[src/rtl/gpu_batch_scheduler_if.sv]
// Vertex-stream input and batch-output bundle for gpu_batch_scheduler.
// slave: the scheduler side. master: the producer/consumer side.
interface gpu_batch_scheduler_if #(
  parameter int BATCH = 10
);
  logic                   v_valid;
  logic                   v_ready;
  logic [31:0]            v_x;
  logic [31:0]            v_y;
  logic [31:0]            v_z;
  logic                   out_valid;
  logic [BATCH-1:0][31:0] out_x;
  logic [BATCH-1:0][31:0] out_y;
  logic [BATCH-1:0][31:0] out_z;
  logic [BATCH-1:0]       out_lane_mask;

  modport master (
    output v_valid, v_x, v_y, v_z,
    input  v_ready, out_valid, out_x, out_y, out_z, out_lane_mask
  );

  modport slave (
    input  v_valid, v_x, v_y, v_z,
    output v_ready, out_valid, out_x, out_y, out_z, out_lane_mask
  );
endinterface

[src/rtl/gpu_batch_scheduler.sv]
// gpu_batch_scheduler: gathers a frame's Q16.16 vertex stream into
// BATCH-lane batches, issues them to the vertex shader while keeping at most
// MAX_INFLIGHT batches outstanding, and reports frame completion.
// Optional feature macro: GPU_SCHED_PERF_EN adds perf_busy_cycles and
// perf_stall_cycles saturating counters.
module gpu_batch_scheduler #(
  parameter int BATCH        = 10,
  parameter int MAX_INFLIGHT = 4
) (
  input  logic        clk,
  input  logic        reset,
  input  logic        frame_go,
  input  logic [15:0] frame_vcount,
  gpu_batch_scheduler_if.slave bus,
  output logic        out_frame_start,
  input  logic        done_in,
  output logic        busy,
  output logic        frame_done,
  output logic [15:0] batches_issued,
  output logic        err_underflow
`ifdef GPU_SCHED_PERF_EN
  ,
  output logic [31:0] perf_busy_cycles,
  output logic [31:0] perf_stall_cycles
`endif
);
  localparam int FW = $clog2(BATCH + 1);
  localparam int IW = $clog2(MAX_INFLIGHT + 1);

  typedef enum logic [2:0] {
    S_IDLE, S_START, S_FILL, S_ISSUE, S_DRAIN, S_DONE
  } state_t;

  state_t                 state;
  state_t                 state_nxt;
  logic [FW-1:0]          fill;
  logic [15:0]            remaining;
  logic [IW-1:0]          inflight;
  logic [BATCH-1:0][31:0] lane_x;
  logic [BATCH-1:0][31:0] lane_y;
  logic [BATCH-1:0][31:0] lane_z;
  logic [BATCH-1:0]       lane_mask;
  logic                   v_ready;
  logic                   out_valid;
  logic                   accept;

  assign accept            = v_ready && bus.v_valid;
  assign bus.v_ready       = v_ready;
  assign bus.out_valid     = out_valid;
  assign bus.out_x         = lane_x;
  assign bus.out_y         = lane_y;
  assign bus.out_z         = lane_z;
  assign bus.out_lane_mask = lane_mask;

  // State register.
  // NOTE: flops use non-blocking (<=) so every register samples pre-edge
  // values; blocking assignments here would make results depend on block order.
  always_ff @(posedge clk or negedge reset) begin
    if (!reset) state <= S_IDLE;
    else        state <= state_nxt;
  end

  // Next-state decode and per-state strobes.
  // NOTE: every signal gets a default before the case, so no path leaves it
  // unassigned and no latch is inferred.
  always_comb begin
    state_nxt       = state;
    v_ready         = 1'b0;
    out_valid       = 1'b0;
    out_frame_start = 1'b0;
    frame_done      = 1'b0;
    busy            = (state != S_IDLE);
    case (state)
      S_IDLE: begin
        if (frame_go) state_nxt = (frame_vcount != 16'd0) ? S_START : S_DONE;
      end
      S_START: begin
        out_frame_start = 1'b1;
        state_nxt       = S_FILL;
      end
      S_FILL: begin
        v_ready = (fill < FW'(BATCH)) && (remaining != 16'd0);
        // The handshake that fills the last lane or takes the last vertex ends the batch.
        if (v_ready && bus.v_valid &&
            ((fill + 1'b1 == FW'(BATCH)) || (remaining == 16'd1)))
          state_nxt = S_ISSUE;
      end
      S_ISSUE: begin
        if (inflight < IW'(MAX_INFLIGHT)) begin
          out_valid = 1'b1;
          state_nxt = (remaining != 16'd0) ? S_FILL : S_DRAIN;
        end
      end
      S_DRAIN: begin
        if (inflight == '0) state_nxt = S_DONE;
      end
      S_DONE: begin
        frame_done = 1'b1;
        state_nxt  = S_IDLE;
      end
      default: state_nxt = S_IDLE;
    endcase
  end

  // Lane mask: lowest `fill` bits, presented only while a batch is offered.
  always_comb begin
    lane_mask = '0;
    for (int i = 0; i < BATCH; i++) lane_mask[i] = out_valid && (fill > FW'(i));
  end

  // Frame bookkeeping and lane capture. The first handshake of a batch
  // zeroes the other lanes, so unfilled lanes read zero at issue and the
  // issued contents hold until the next batch starts filling.
  // NOTE: the lane registers are reset as well, because the lanes drive the
  // outputs directly and must read zero out of reset.
  always_ff @(posedge clk or negedge reset) begin
    if (!reset) begin
      fill           <= '0;
      remaining      <= '0;
      batches_issued <= '0;
      lane_x         <= '0;
      lane_y         <= '0;
      lane_z         <= '0;
    end else begin
      if (state == S_IDLE && frame_go) remaining <= frame_vcount;
      if (state == S_START) begin
        fill           <= '0;
        batches_issued <= '0;
      end
      if (accept) begin
        for (int i = 0; i < BATCH; i++) begin
          if (FW'(i) == fill) begin
            lane_x[i] <= bus.v_x;
            lane_y[i] <= bus.v_y;
            lane_z[i] <= bus.v_z;
          end else if (fill == '0) begin
            lane_x[i] <= '0;
            lane_y[i] <= '0;
            lane_z[i] <= '0;
          end
        end
        fill      <= fill + 1'b1;
        remaining <= remaining - 16'd1;
      end
      if (out_valid) begin
        fill           <= '0;
        batches_issued <= batches_issued + 16'd1;
      end
    end
  end

  // Outstanding-batch count; a completion with nothing outstanding and no
  // simultaneous issue flags a sticky underflow instead of wrapping.
  always_ff @(posedge clk or negedge reset) begin
    if (!reset) begin
      inflight      <= '0;
      err_underflow <= 1'b0;
    end else if (out_valid && !done_in) begin
      inflight <= inflight + 1'b1;
    end else if (!out_valid && done_in) begin
      if (inflight != '0) inflight      <= inflight - 1'b1;
      else                err_underflow <= 1'b1;
    end
  end

`ifdef GPU_SCHED_PERF_EN
  // Busy and issue-stall cycle counters, cleared at each frame start, saturating.
  always_ff @(posedge clk or negedge reset) begin
    if (!reset) begin
      perf_busy_cycles  <= '0;
      perf_stall_cycles <= '0;
    end else if (state == S_START) begin
      perf_busy_cycles  <= '0;
      perf_stall_cycles <= '0;
    end else begin
      if (busy && perf_busy_cycles != '1)
        perf_busy_cycles <= perf_busy_cycles + 32'd1;
      if (state == S_ISSUE && inflight == IW'(MAX_INFLIGHT) && perf_stall_cycles != '1)
        perf_stall_cycles <= perf_stall_cycles + 32'd1;
    end
  end
`endif

endmodule

[src/flat_wrapper.sv]
// flat-port wrapper written by rule: the top's interface ports become plain ports
module gpu_batch_scheduler_flat 
#(
  parameter int BATCH        = 10,
  parameter int MAX_INFLIGHT = 4
)
  (clk, reset, frame_go, frame_vcount, out_frame_start, done_in, busy, frame_done, batches_issued, err_underflow, bus_v_valid, bus_v_x, bus_v_y, bus_v_z, bus_v_ready, bus_out_valid, bus_out_x, bus_out_y, bus_out_z, bus_out_lane_mask);
  gpu_batch_scheduler_if #(.BATCH(BATCH)) bus_i ();
  input  logic clk;
  input  logic reset;
  input  logic frame_go;
  input  logic [15:0] frame_vcount;
  output logic out_frame_start;
  input  logic done_in;
  output logic busy;
  output logic frame_done;
  output logic [15:0] batches_issued;
  output logic err_underflow;
  input wire logic [$bits(bus_i.v_valid)-1:0] bus_v_valid;
  input wire logic [$bits(bus_i.v_x)-1:0] bus_v_x;
  input wire logic [$bits(bus_i.v_y)-1:0] bus_v_y;
  input wire logic [$bits(bus_i.v_z)-1:0] bus_v_z;
  output wire logic [$bits(bus_i.v_ready)-1:0] bus_v_ready;
  output wire logic [$bits(bus_i.out_valid)-1:0] bus_out_valid;
  output wire logic [$bits(bus_i.out_x)-1:0] bus_out_x;
  output wire logic [$bits(bus_i.out_y)-1:0] bus_out_y;
  output wire logic [$bits(bus_i.out_z)-1:0] bus_out_z;
  output wire logic [$bits(bus_i.out_lane_mask)-1:0] bus_out_lane_mask;
  assign bus_i.v_valid = bus_v_valid;
  assign bus_i.v_x = bus_v_x;
  assign bus_i.v_y = bus_v_y;
  assign bus_i.v_z = bus_v_z;
  assign bus_v_ready = bus_i.v_ready;
  assign bus_out_valid = bus_i.out_valid;
  assign bus_out_x = bus_i.out_x;
  assign bus_out_y = bus_i.out_y;
  assign bus_out_z = bus_i.out_z;
  assign bus_out_lane_mask = bus_i.out_lane_mask;
  gpu_batch_scheduler #(.BATCH(BATCH), .MAX_INFLIGHT(MAX_INFLIGHT)) u_core (.clk(clk), .reset(reset), .frame_go(frame_go), .frame_vcount(frame_vcount), .bus(bus_i), .out_frame_start(out_frame_start), .done_in(done_in), .busy(busy), .frame_done(frame_done), .batches_issued(batches_issued), .err_underflow(err_underflow));
endmodule
[config.mk]
export PLATFORM = asap7
export DESIGN_NAME = gpu_batch_scheduler_flat
export DESIGN_NICKNAME = d
export VERILOG_FILES = /design/src/rtl/gpu_batch_scheduler_if.sv /design/src/rtl/gpu_batch_scheduler.sv /design/src/flat_wrapper.sv
export SDC_FILE = /design/constraint.sdc
export NUM_CORES = 1
export LEC_CHECK = 0
export BUFFER_PORTS_ARGS = -buffer_cell BUFx2_ASAP7_75t_R
export CAP_MARGIN = 25
export CORE_MARGIN = 1
export CORE_UTILIZATION = 50
export CORNER = BC
export DETAILED_ROUTE_END_ITERATION = 8
export GPL_ROUTABILITY_DRIVEN = 0
export PLACE_DENSITY = 0.8
export SLEW_MARGIN = 20
export SYNTH_ARGS = -nofsm -noshare
export SYNTH_HDL_FRONTEND = slang
export SYNTH_SLANG_ARGS = --single-unit
[constraint.sdc]
# times in ps, capacitances in fF
create_clock -name clk -period 255 [get_ports clk]
set_input_delay 38.25 -clock clk [delete_from_list [all_inputs] [get_ports clk]]
set_output_delay 38.25 -clock clk [all_outputs]
set_load 3 [all_outputs]
=== Yosys cells after proc, flatten, opt, wreduce, memory -nomap -nowiden ===
Index checks and enable logic that the tools add are counted.
W data, S select, Z words.

* Flip-flop bits (word level): 1003
* Bits of input ports: 117
* Output and inout bits: 992
* Logic and storage cells: 179

* Add/subtract/negate cells: 5
* Order comparisons: 12
* Equal/unequal tests: 20
* Muxes and demuxes: 50
* Bitwise logic cells: 2
* Reductions and logical operators: 54

{| class="wikitable"
|+ Operator list
! cell !! count
|-
| $mux W32 || 28
|-
| $mux W16 || 4
|-
| $reduce_bool A16 Y1 || 2
|-
| $mux W3 || 9
|-
| $reduce_bool A2 Y1 || 13
|-
| $reduce_and A2 Y1 || 11
|-
| $logic_and A1 B1 Y1 || 17
|-
| $add A16 B1 Y16 const B || 1
|-
| $eq A16 B1 Y1 const B || 1
|-
| $eq A3 B4 Y1 const A || 4
|-
| $gt A4 B3 Y1 const B || 4
|-
| $sub A16 B1 Y16 const B || 1
|-
| $pmux W3 S5 || 1
|-
| $mux W4 || 3
|-
| $reduce_bool A3 Y1 || 3
|-
| $eq A2 B4 Y1 const A || 2
|-
| $eq A4 B4 Y1 const A || 2
|-
| $gt A4 B1 Y1 const B || 2
|-
| $gt A4 B2 Y1 const B || 2
|-
| $gt A4 B4 Y1 const B || 2
|-
| $eq A3 B2 Y1 const B || 2
|-
| $eq A3 B3 Y1 const B || 2
|-
| $logic_not A3 Y1 || 2
|-
| $ne A2 B1 Y1 const B || 3
|-
| other kinds (16) || 22
|}

=== Depth between registers and ports, before layout ===
Gate-level depths: netlist (run 1).

* Depth after elaboration: 7
* Gate-level depth with buffers: 10
* Gate-level depth less buffers: 6

=== Worst setup path after synthesis (run 1) ===
No wires, ideal clock.

* Kind: reg-to-reg
* Start point: reg u_core.remaining[0]
* End point: reg u_core.lane_y, in the netlist u_core.bus.out_y[150]
* Library setup time: 14.7 ps
* Data arrival time: 232.8 ps
* Required time: 240.3 ps
* Path slack: 7.5 ps
* Stages on the path, launching flop included: 11
* Path buffers: 5
* Period minus slack after synthesis: 247.5 ps
* Cell sequence: DFFASRHQNx1 AND4x1 BUFx3 AND4x2 BUFx6f OR5x1 BUFx3 BUFx6f BUFx6f AO21x1 OA21x2

* Longest elaborated chain between the ends: 5

{| class="wikitable"
|+ Ends and longest elaborated chain
! item !! line !! text
|-
| start, declared || gpu_batch_scheduler.sv:37 || <nowiki>logic [15:0] remaining;</nowiki>
|-
| start signal, assigned || gpu_batch_scheduler.sv:125 || <nowiki>if (state == S_IDLE && frame_go) remaining <= frame_vcount;</nowiki>
|-
| start signal, assigned || gpu_batch_scheduler.sv:143 || <nowiki>remaining <= remaining - 16'd1;</nowiki>
|-
| $reduce_bool A16 Y1 || gpu_batch_scheduler.sv:82 || <nowiki>v_ready = (fill < FW'(BATCH)) && (remaining != 16'd0);</nowiki>
|-
| $logic_and A1 B1 Y1 || gpu_batch_scheduler.sv:82 ||
|-
| $mux W1 || gpu_batch_scheduler.sv:73 || <nowiki>case (state)</nowiki>
|-
| $logic_and A1 B1 Y1 || gpu_batch_scheduler.sv:47 || <nowiki>assign accept = v_ready && bus.v_valid;</nowiki>
|-
| $reduce_and A2 Y1 (no source line) || n/a ||
|-
| end signal, assigned by index || gpu_batch_scheduler.sv:134 || <nowiki>lane_y[i] <= bus.v_y;</nowiki>
|-
| end, declared || gpu_batch_scheduler.sv:40 || <nowiki>logic [BATCH-1:0][31:0] lane_y;</nowiki>
|}

Every way passes these cells.
A chain may end at the register's enable or synchronous reset.

=== Final worst setup path (run 1) ===
* Start point: reg u_core.remaining[10]
* End point: reg u_core.lane_z, in the netlist u_core.bus.out_z[34]

* Longest elaborated chain between the ends: 5

{| class="wikitable"
|+ Ends and longest elaborated chain
! item !! line !! text
|-
| $reduce_bool A16 Y1 || gpu_batch_scheduler.sv:82 ||
|-
| $logic_and A1 B1 Y1 || gpu_batch_scheduler.sv:82 ||
|-
| $mux W1 || gpu_batch_scheduler.sv:73 ||
|-
| $logic_and A1 B1 Y1 || gpu_batch_scheduler.sv:47 ||
|-
| $reduce_and A2 Y1 (no source line) || n/a ||
|-
| end signal, assigned by index || gpu_batch_scheduler.sv:135 || <nowiki>lane_z[i] <= bus.v_z;</nowiki>
|-
| end, declared || gpu_batch_scheduler.sv:41 || <nowiki>logic [BATCH-1:0][31:0] lane_z;</nowiki>
|}

Every way passes these cells.

==> run_results.csv, run 1 <==
group,metric,value,unit
status,outcome,"finished, violations left",
status,violations,"setup timing",
yosys,post-synth-top-area-cell,"DFFASRHQNx1",
setup_path,critPathBufInv,6,
timing,timing.hold.ws,4.46,ps
power_and_ir_drop,p_leak,430,nW
setup_path,cpMostUsedCell,"BUFx6f",
finish,final_nets,6786,
global_routing,grt_pass1_vias,45885,
yosys,ys_types,42,
timing,rsz0062_at_grt,"yes",
yosys,synth_seq_cells,1003,
yosys,syn_inst,4078,
timing,hold_violations,0,
floorplan,die-area,0.00143,mm2
power_and_ir_drop,p_int,17.5,mW
routing,postRouteAntennaNets,0,
timing,fmax,3.52,GHz
timing,setup_viol,883,
routing,drt_wl_total,24.4,mm
setup_path,cp_max_fo,8,
routing,firstDrtPassIters,6,
yosys,synth_area_leaders,"DFFASRHQNx1 (59%), INVx1 (7.5%), AO22x1 (7.1%)",
floorplan,fp.dieH,37.8,um
power_and_ir_drop,p_per_area,33900,mW/mm2
hold_path,hold_start,"frame_go",
clocking,clockBufferDepth,3,
routing,routedWlPerCell,3.47,um
setup_path,crit_family,"buffers and inverters",
finish,area_growth,34.1,%
routing,wirelength_m2,5.73,mm
yosys,synth.avg_cell_area,0.157,um2
place,hpwl,15.5,mm
yosys,synth_top_area_share,59.5,%
timing,finalCritPeriodShare,111,%
place,placed_cells_incl_taps,6396,
routing,initialDrtViolationCount,2001,
yosys,synthTopCellsByCount,"INVx1 (1094), DFFASRHQNx1 (1003), AO22x1 (345), AO21x1 (327), BUFx2 (283)",
place,place_ws,-9.06,ps
clocking,clk_latency,81,ps
power_and_ir_drop,comb_power_share,51.9,%
hold_path,hold_path.class,"input pin to flip-flop",
clocking,cts_buffers,50,
timing,worst_slack,-29.0,ps
floorplan,placeableCoreArea,0.00127,mm2
setup_path,reg2reg_from,"u_core.remaining[10]$_DFFE_PN0P_",
routing,vias_per_cell,7.91,
timing,max-slew-margin-rel,40.3,%
routing,dr_wl_m4,5.73,mm
power_and_ir_drop,p_clk_share,14.9,%
setup_path,r2r_end,"u_core.bus.out_z[34]$_DFFE_PN0P_",
global_routing,gr-total-overflow,0,
global_routing,grt_max_degree,77,
clocking,root_buffer,"BUFx8",
place,placed_cell_area,769,um2
setup_path,crit_arrival,356,ps
power_and_ir_drop,p_total,29.1,mW
finish,fin_area,857,um2
setup_path,cp-end-kind,"flip-flop",
timing,fin_worst_skew,10.0,ps
finish,drive_gt1_share,36.7,%
setup_path,ff2ff_setup_slack,-29,ps
power_and_ir_drop,p_sw,11.6,mW
clocking,cts_tree,"done",
floorplan,num_rows,132,
power_and_ir_drop,peakVddDrop,13.6,mV
yosys,async_flop_share,100,%
routing,drc,0,
setup_path,cp_slowest_cell,"DFFASRHQNx1",
yosys,synth_seq_area_share,59.5,%
setup_path,start_kind,"flip-flop",
place,portBuffers,1108,
routing,m3_length,11.7,mm
global_routing,grt_first_pass_wirelength,31.0,mm
routing,vias,55700,
yosys,synth_most_common_cell,"INVx1",
clocking,h-tree-depth,2,
clocking,clock-sinks,1003,
setup_path,setup.worst_path.end,"u_core.bus.out_z[34]$_DFFE_PN0P_",
floorplan,io_pins,1109,
power_and_ir_drop,switching_share,39.9,%
yosys,ys.warnings.count,1,
flow_run,maxCapViolCount,0,
timing,finalMaxSlewViolations,0,
setup_path,critPathKind,"flip-flop to flip-flop",
clocking,path_clk_slew,19,ps
power_and_ir_drop,pwr-share-seq,33.1,%
setup_path,r2r_cells,11,
floorplan,dieWidth,37.8,um
setup_path,path_cells,"AND5x2 > AND4x2 > BUFx6f > BUFx6f > NOR3x2 > BUFx3 > AND4x2 > BUFx6f > BUFx12f > BUFx12f > AO22x1",
floorplan,initial_core_util,50.2,%
yosys,synth_flop_cell,"DFFASRHQNx1",
setup_path,crit_start,"u_core.remaining[10]$_DFFE_PN0P_",
yosys,syn_area,639,um2
global_routing,grtUsageTotal,18.1,%
setup_path,cp_num_cells,11,
timing,period_needed,284,ps
setup_path,cp_slowest_stage_delay,47,ps
finish,n_antenna_cell,0,
setup_path,crit_required,327,ps
finish,final_cells,7038,
timing,tightest_slew,191,ps
-- power groups by stage --
stage                     clock network, mW  registers (mW)  logic [mW]
after global routing                   4.45            9.71        15.4
final                                  4.34            9.63        15.1
after CTS                              4.29            9.61        13.5
after global placement                    0            9.73        13.2
after detailed placement                  0            9.77        13.3
after floorplan                           0            9.63        8.76
-- placed cells by master (no fill, tap or decap), types with 33 or more instances in the layout --
master	synthesis	routed
BUFx6f	25	144
AOI21x1	198	198
BUFx12f	15	96
AO32x1	85	85
TIEHIx1	1	1003
NOR2x1	99	89
BUFx2	283	1435
AO22x2	120	171
BUFx16f	0	49
AO21x1	327	326
BUFx3	30	199
OA21x2	210	210
DFFASRHQNx1	1003	1003
INVx1	1094	1088
OAI21x1	33	33
AO22x1	345	294
-- through the flow --
step           util, %  setup TNS, ps
2_1_floorplan        -              0
4_1_cts           64.4           -306
3_5_place_dp      60.5           -140
3_3_place_gp      60.5           -111
5_1_grt           67.4         -11597
6_report          67.4         -11108
-- metal layers --
metal	global-route usage (%)	share of wire, %
M7	0.0116	0
M6	0.0732	0.13
M5	4.70	5.0
M4	10.6	23
M3	36.2	48
M2	38.1	23
-- registers in the layout, indices dropped and copies added (netlist names) --
signal / count
u_core.batches_issued: 16
u_core.err_underflow: 1
u_core.bus.out_x: 320
u_core.inflight: 3
u_core.fill: 4
u_core.state: 3
u_core.bus.out_y: 320
u_core.remaining: 16
u_core.bus.out_z: 320
-- layout make-up --
class | instances | area (um2)
fill | 5220 | 415
sequential | 1003 | 380
multi-input combinational | 1613 | 181
timing repair buffer | 1904 | 173
inverter | 1094 | 48.0
tie | 1003 | 43.9
clock buffer | 76 | 19.9
tap | 331 | 9.65
clock inverter | 14 | 1.20
-- worst min path at each step --
stage	slack, ps	end	cells past startpoint
global route	0.5	u_core.remaining[12]$_DFFE_PN0P_	4
global placement	38	u_core.bus.out_x[310]$_DFFE_PN0P_	1
floorplan	21	u_core.batches_issued[0]$_DFFE_PN0P_	0
detailed placement	38	u_core.bus.out_x[310]$_DFFE_PN0P_	1
finish	4	u_core.remaining[3]$_DFFE_PN0P_	4
CTS	0.4	u_core.remaining[3]$_DFFE_PN0P_	4
-- kinds of logic (layout without fill, tap and decap cells) --
| family | Yosys count | count (layout) | share of synthesized area [%] |
|---|---|---|---|
| xor+xnor | 1 | 1 | 0.0251 |
| flops | 1003 | 1003 | 59.5 |
| buf+inv | 1462 | 3088 | 12.6 |
| other cells | 1 | 1003 | 0.00684 |
| compound gates | 1343 | 1343 | 24.0 |
| simple gates | 268 | 269 | 3.90 |
-- tightest hold or removal path, stage by stage --
cell and delay, ps:
BUFx2 11, BUFx2 17, AO32x1 19, AO21x1 13
-- what timing repair did --
item | in CTS | in global routing
endpoints found under the setup margin | 41 | 530
setup buffers | 27 | 111
pin swaps | 12 | 43
hold buffers | 328 | 1
cloned | 1 | 90
hold endpoints to repair | 1011 | 1
gates resized for setup | 56 | 393
Power figures use the tool's default switching activity.
==> inputs of run 2 (changes only) <==
Settings changed: ABC_AREA from default to 1, CORE_UTILIZATION 50 to 51, GPL_TIMING_DRIVEN from default to 0, PLACE_DENSITY 0.8 to 0.81.
==> run 2 against run 1 <==
Effect of this change: the flow finishes with violations (slew limit, setup timing); routed wire length increased by 9.2%; worst setup slack barely moved; area after synthesis up 7.3%.
==> run_results.csv, run 2 <==
group,metric,value,unit
status,outcome,"finished, violations left",
power_and_ir_drop,pwr-share-seq,30.3,%
floorplan,dieWidth,38.7,um
setup_path,r2r_cells,14,
yosys,post-synth-top-area-cell,"DFFASRHQNx1",
hold_path,hold_start,"bus_v_x[20]",
timing,setup_viol,931,
clocking,clockBufferDepth,3,
global_routing,grtUsageTotal,20.1,%
yosys,synth_top_area_share,55.4,%
place,hpwl,18.6,mm
yosys,synth_seq_area_share,55.4,%
yosys,synth_area_leaders,"DFFASRHQNx1 (55%), OAI21x1 (15%), OAI22x1 (9.0%)",
yosys,synthTopCellsByCount,"INVx1 (1118), DFFASRHQNx1 (1003), OAI21x1 (859), OAI22x1 (422), NAND2x1 (359)",
routing,vias_per_cell,7.74,
clocking,cts_tree,"done",
finish,drive_gt1_share,31.2,%
power_and_ir_drop,switching_share,43.8,%
finish,final_cells,7609,
finish,n_fill_cell,5821,
timing,fmax,3.52,GHz
power_and_ir_drop,p_per_area,22800,mW/mm2
finish,final_nets,7348,
routing,drt_wl_total,26.6,mm
place,placed_cells_incl_taps,6896,
floorplan,fp.dieH,38.7,um
floorplan,placeableCoreArea,0.00133,mm2
hold_path,holdPathEnd,"u_core.bus.out_x[276]$_DFFE_PN0P_",
routing,routedWlPerCell,3.50,um
finish,final_cell_mix,"BUFx2 (1537), INVx1 (1112), DFFASRHQNx1 (1003), TIEHIx1 (1003), OAI21x1 (859)",
setup_path,critPathKind,"flip-flop to flip-flop",
timing,finalCritPeriodShare,111,%
yosys,synth_xor_area_share,0.281,%
power_and_ir_drop,p_total,21.3,mW
flow_run,maxCapViolCount,0,
yosys,ys.warnings.count,1,
timing,max-slew-margin-rel,-25.6,%
timing,period_needed,284,ps
floorplan,initial_core_util,51.4,%
power_and_ir_drop,comb_power_share,48.7,%
setup_path,crit_family,"buffers and inverters",
routing,drc,0,
floorplan,num_rows,135,
global_routing,gr-total-overflow,0,
setup_path,start_kind,"flip-flop",
yosys,syn_inst,4472,
finish,final_common_cell,"BUFx2",
yosys,async_flop_share,100,%
timing,finalMaxSlewViolations,100,
power_and_ir_drop,p_leak,513,nW
clocking,cts_buffers,51,
power_and_ir_drop,peakVddDrop,9.00,mV
floorplan,io_pins,1109,
setup_path,crit_arrival,347,ps
yosys,synth_seq_cells,1003,
yosys,synth_comb_area_leader,"compound AO/OA/AOI/OAI gates",
power_and_ir_drop,p_clk_share,21.0,%
setup_path,cp_slowest_cell,"DFFASRHQNx1",
clocking,clock-sinks,1003,
yosys,synth-adder-area-share,0,%
routing,firstDrtPassIters,6,
timing,tightest_slew,402,ps
setup_path,crit_required,318,ps
setup_path,critPathBufInv,7,
global_routing,grt_first_pass_wirelength,35.0,mm
yosys,synth-simple-area-share,7.65,%
routing,initialDrtViolationCount,1709,
timing,timing.hold.ws,8.27,ps
hold_path,holdPathStages,5,
yosys,synth_compound_area_share,26.1,%
global_routing,grt_pass1_vias,49320,
timing,hold_violations,0,
yosys,synth.avg_cell_area,0.153,um2
setup_path,path_cells,"BUFx6f > NAND2x2 > AND2x4 > INVx2 > OAI21x1 > BUFx6f > NOR3x2 > BUFx6f > NAND2x2 > BUFx12f > BUFx12f > BUFx12f > NOR2x2 > AOI21x1",
setup_path,cp-end-kind,"flip-flop",
place,portBuffers,1074,
yosys,syn_area,686,um2
status,violations,"slew limit, setup timing",
yosys,ys_types,29,
clocking,path_clk_slew,21,ps
finish,n_antenna_cell,0,
setup_path,reg2reg_from,"u_core.fill[1]$_DFFE_PN0P_",
setup_path,cp_slowest_stage_delay,44,ps
floorplan,die-area,0.00150,mm2
power_and_ir_drop,p_int,12.0,mW
hold_path,hold_path.class,"input pin to flip-flop",
timing,worst_slack,-29.0,ps
clocking,root_buffer,"BUFx8",
timing,fin_worst_skew,10.0,ps
setup_path,cp_max_fo,7,
power_and_ir_drop,p_sw,9.35,mW
clocking,clk_latency,84,ps
global_routing,grt_max_degree,112,
yosys,synth_most_common_cell,"INVx1",
routing,vias,58921,
clocking,h-tree-depth,2,
setup_path,ff2ff_setup_slack,-29,ps
setup_path,r2r_end,"u_core.bus.out_z[6]$_DFFE_PN0P_",
routing,postRouteAntennaNets,0,
yosys,synth_flop_cell,"DFFASRHQNx1",
timing,rsz0062_at_grt,"yes",
finish,area_growth,36.5,%
run 2: worst max path at each step:
| stage | startpoint | end | slack, ps | cells past startpoint |
|---|---|---|---|---|
| after floorplan | u_core.remaining[4]$_DFFE_PN0P_ | u_core.bus.out_y[242]$_DFFE_PN0P_ | -9 | 11 |
| after global placement | reset | u_core.bus.out_z[53]$_DFFE_PN0P_ | -1150 | 1 |
| after detailed placement | u_core.fill[2]$_DFFE_PN0P_ | u_core.bus.out_y[231]$_DFFE_PN0P_ | -88 | 10 |
| after CTS | u_core.state[1]$_DFFE_PN0P_ | bus_out_lane_mask[2] | -21 | 6 |
| after global routing | u_core.fill[1]$_DFFE_PN0P_ | u_core.bus.out_z[6]$_DFFE_PN0P_ | -33 | 14 |
| final | u_core.fill[1]$_DFFE_PN0P_ | u_core.bus.out_z[6]$_DFFE_PN0P_ | -29 | 14 |
run 2: kinds of logic after synthesis:
| group | after synthesis |
|---|---|
| buffers and inverters | 1437 |
| AOI/OAI and AO/OA | 1429 |
| DFF | 1003 |
| and+or+nand+nor | 590 |
| xor gates and xnor gates | 12 |
| other | 1 |
run 2: layout make-up:
class                   instances  area (um2)  area share (%)
plain buffers                 304        43.5            4.65
clock buffers                  78        20.5            2.19
clock inverters                15        2.13           0.227
inverters                    1118        49.1            5.24
multi-input cells            2031         239            25.5
flip-flops and latches       1003         380            40.6
well taps                     338        9.86            1.05
tie cells                    1003        43.9            4.68
repair buffers               1719         148            15.8
run 2: layer usage:
metal	global-route usage, %	wire (um)	vias to the layer above
M1	-	-	18460
M2	40.9	6560	32081
M3	40.3	12800	7225
M4	10.9	5530	1082
M5	6.98	1590	53
M6	0.492	107	20
M7	0.316	85	-
run 2: through the flow:
step	setup TNS, ps	cell area (um2)	util, %	setup WS (ps)
2_1_floorplan	-2441	733	-	-8.75
3_3_place_gp	-1102280	821	61.5	-1150
3_5_place_dp	-67438	824	61.8	-88.2
4_1_cts	-1390	909	68.1	-21.0
5_1_grt	-17069	936	70.2	-32.7
6_report	-12763	936	70.2	-29.0
run 2: worst min-delay path, cell delays in order:
cell,delay (ps)
BUFx2,10
BUFx2,12
BUFx2,22
NAND2x1,15
OAI21x1,7
run 2: timing repair:
action | CTS | global route
hold endpoints to repair | 784 | 146
gates cloned | 30 | 46
pin swaps | 52 | 89
setup buffers | 120 | 98
hold buffers | 348 | 3
endpoints found under the setup margin | 992 | 1047
run 2: power groups by stage:
stage                     Combinational (mW)  Sequential [mW]  Clock, mW
after global placement                  8.10             6.68          0
after CTS                               9.47             6.44       4.44
final                                   10.4             6.46       4.49
after global routing                    10.6             6.50       4.59
after floorplan                         5.68             6.48          0
after detailed placement                8.20             6.58          0
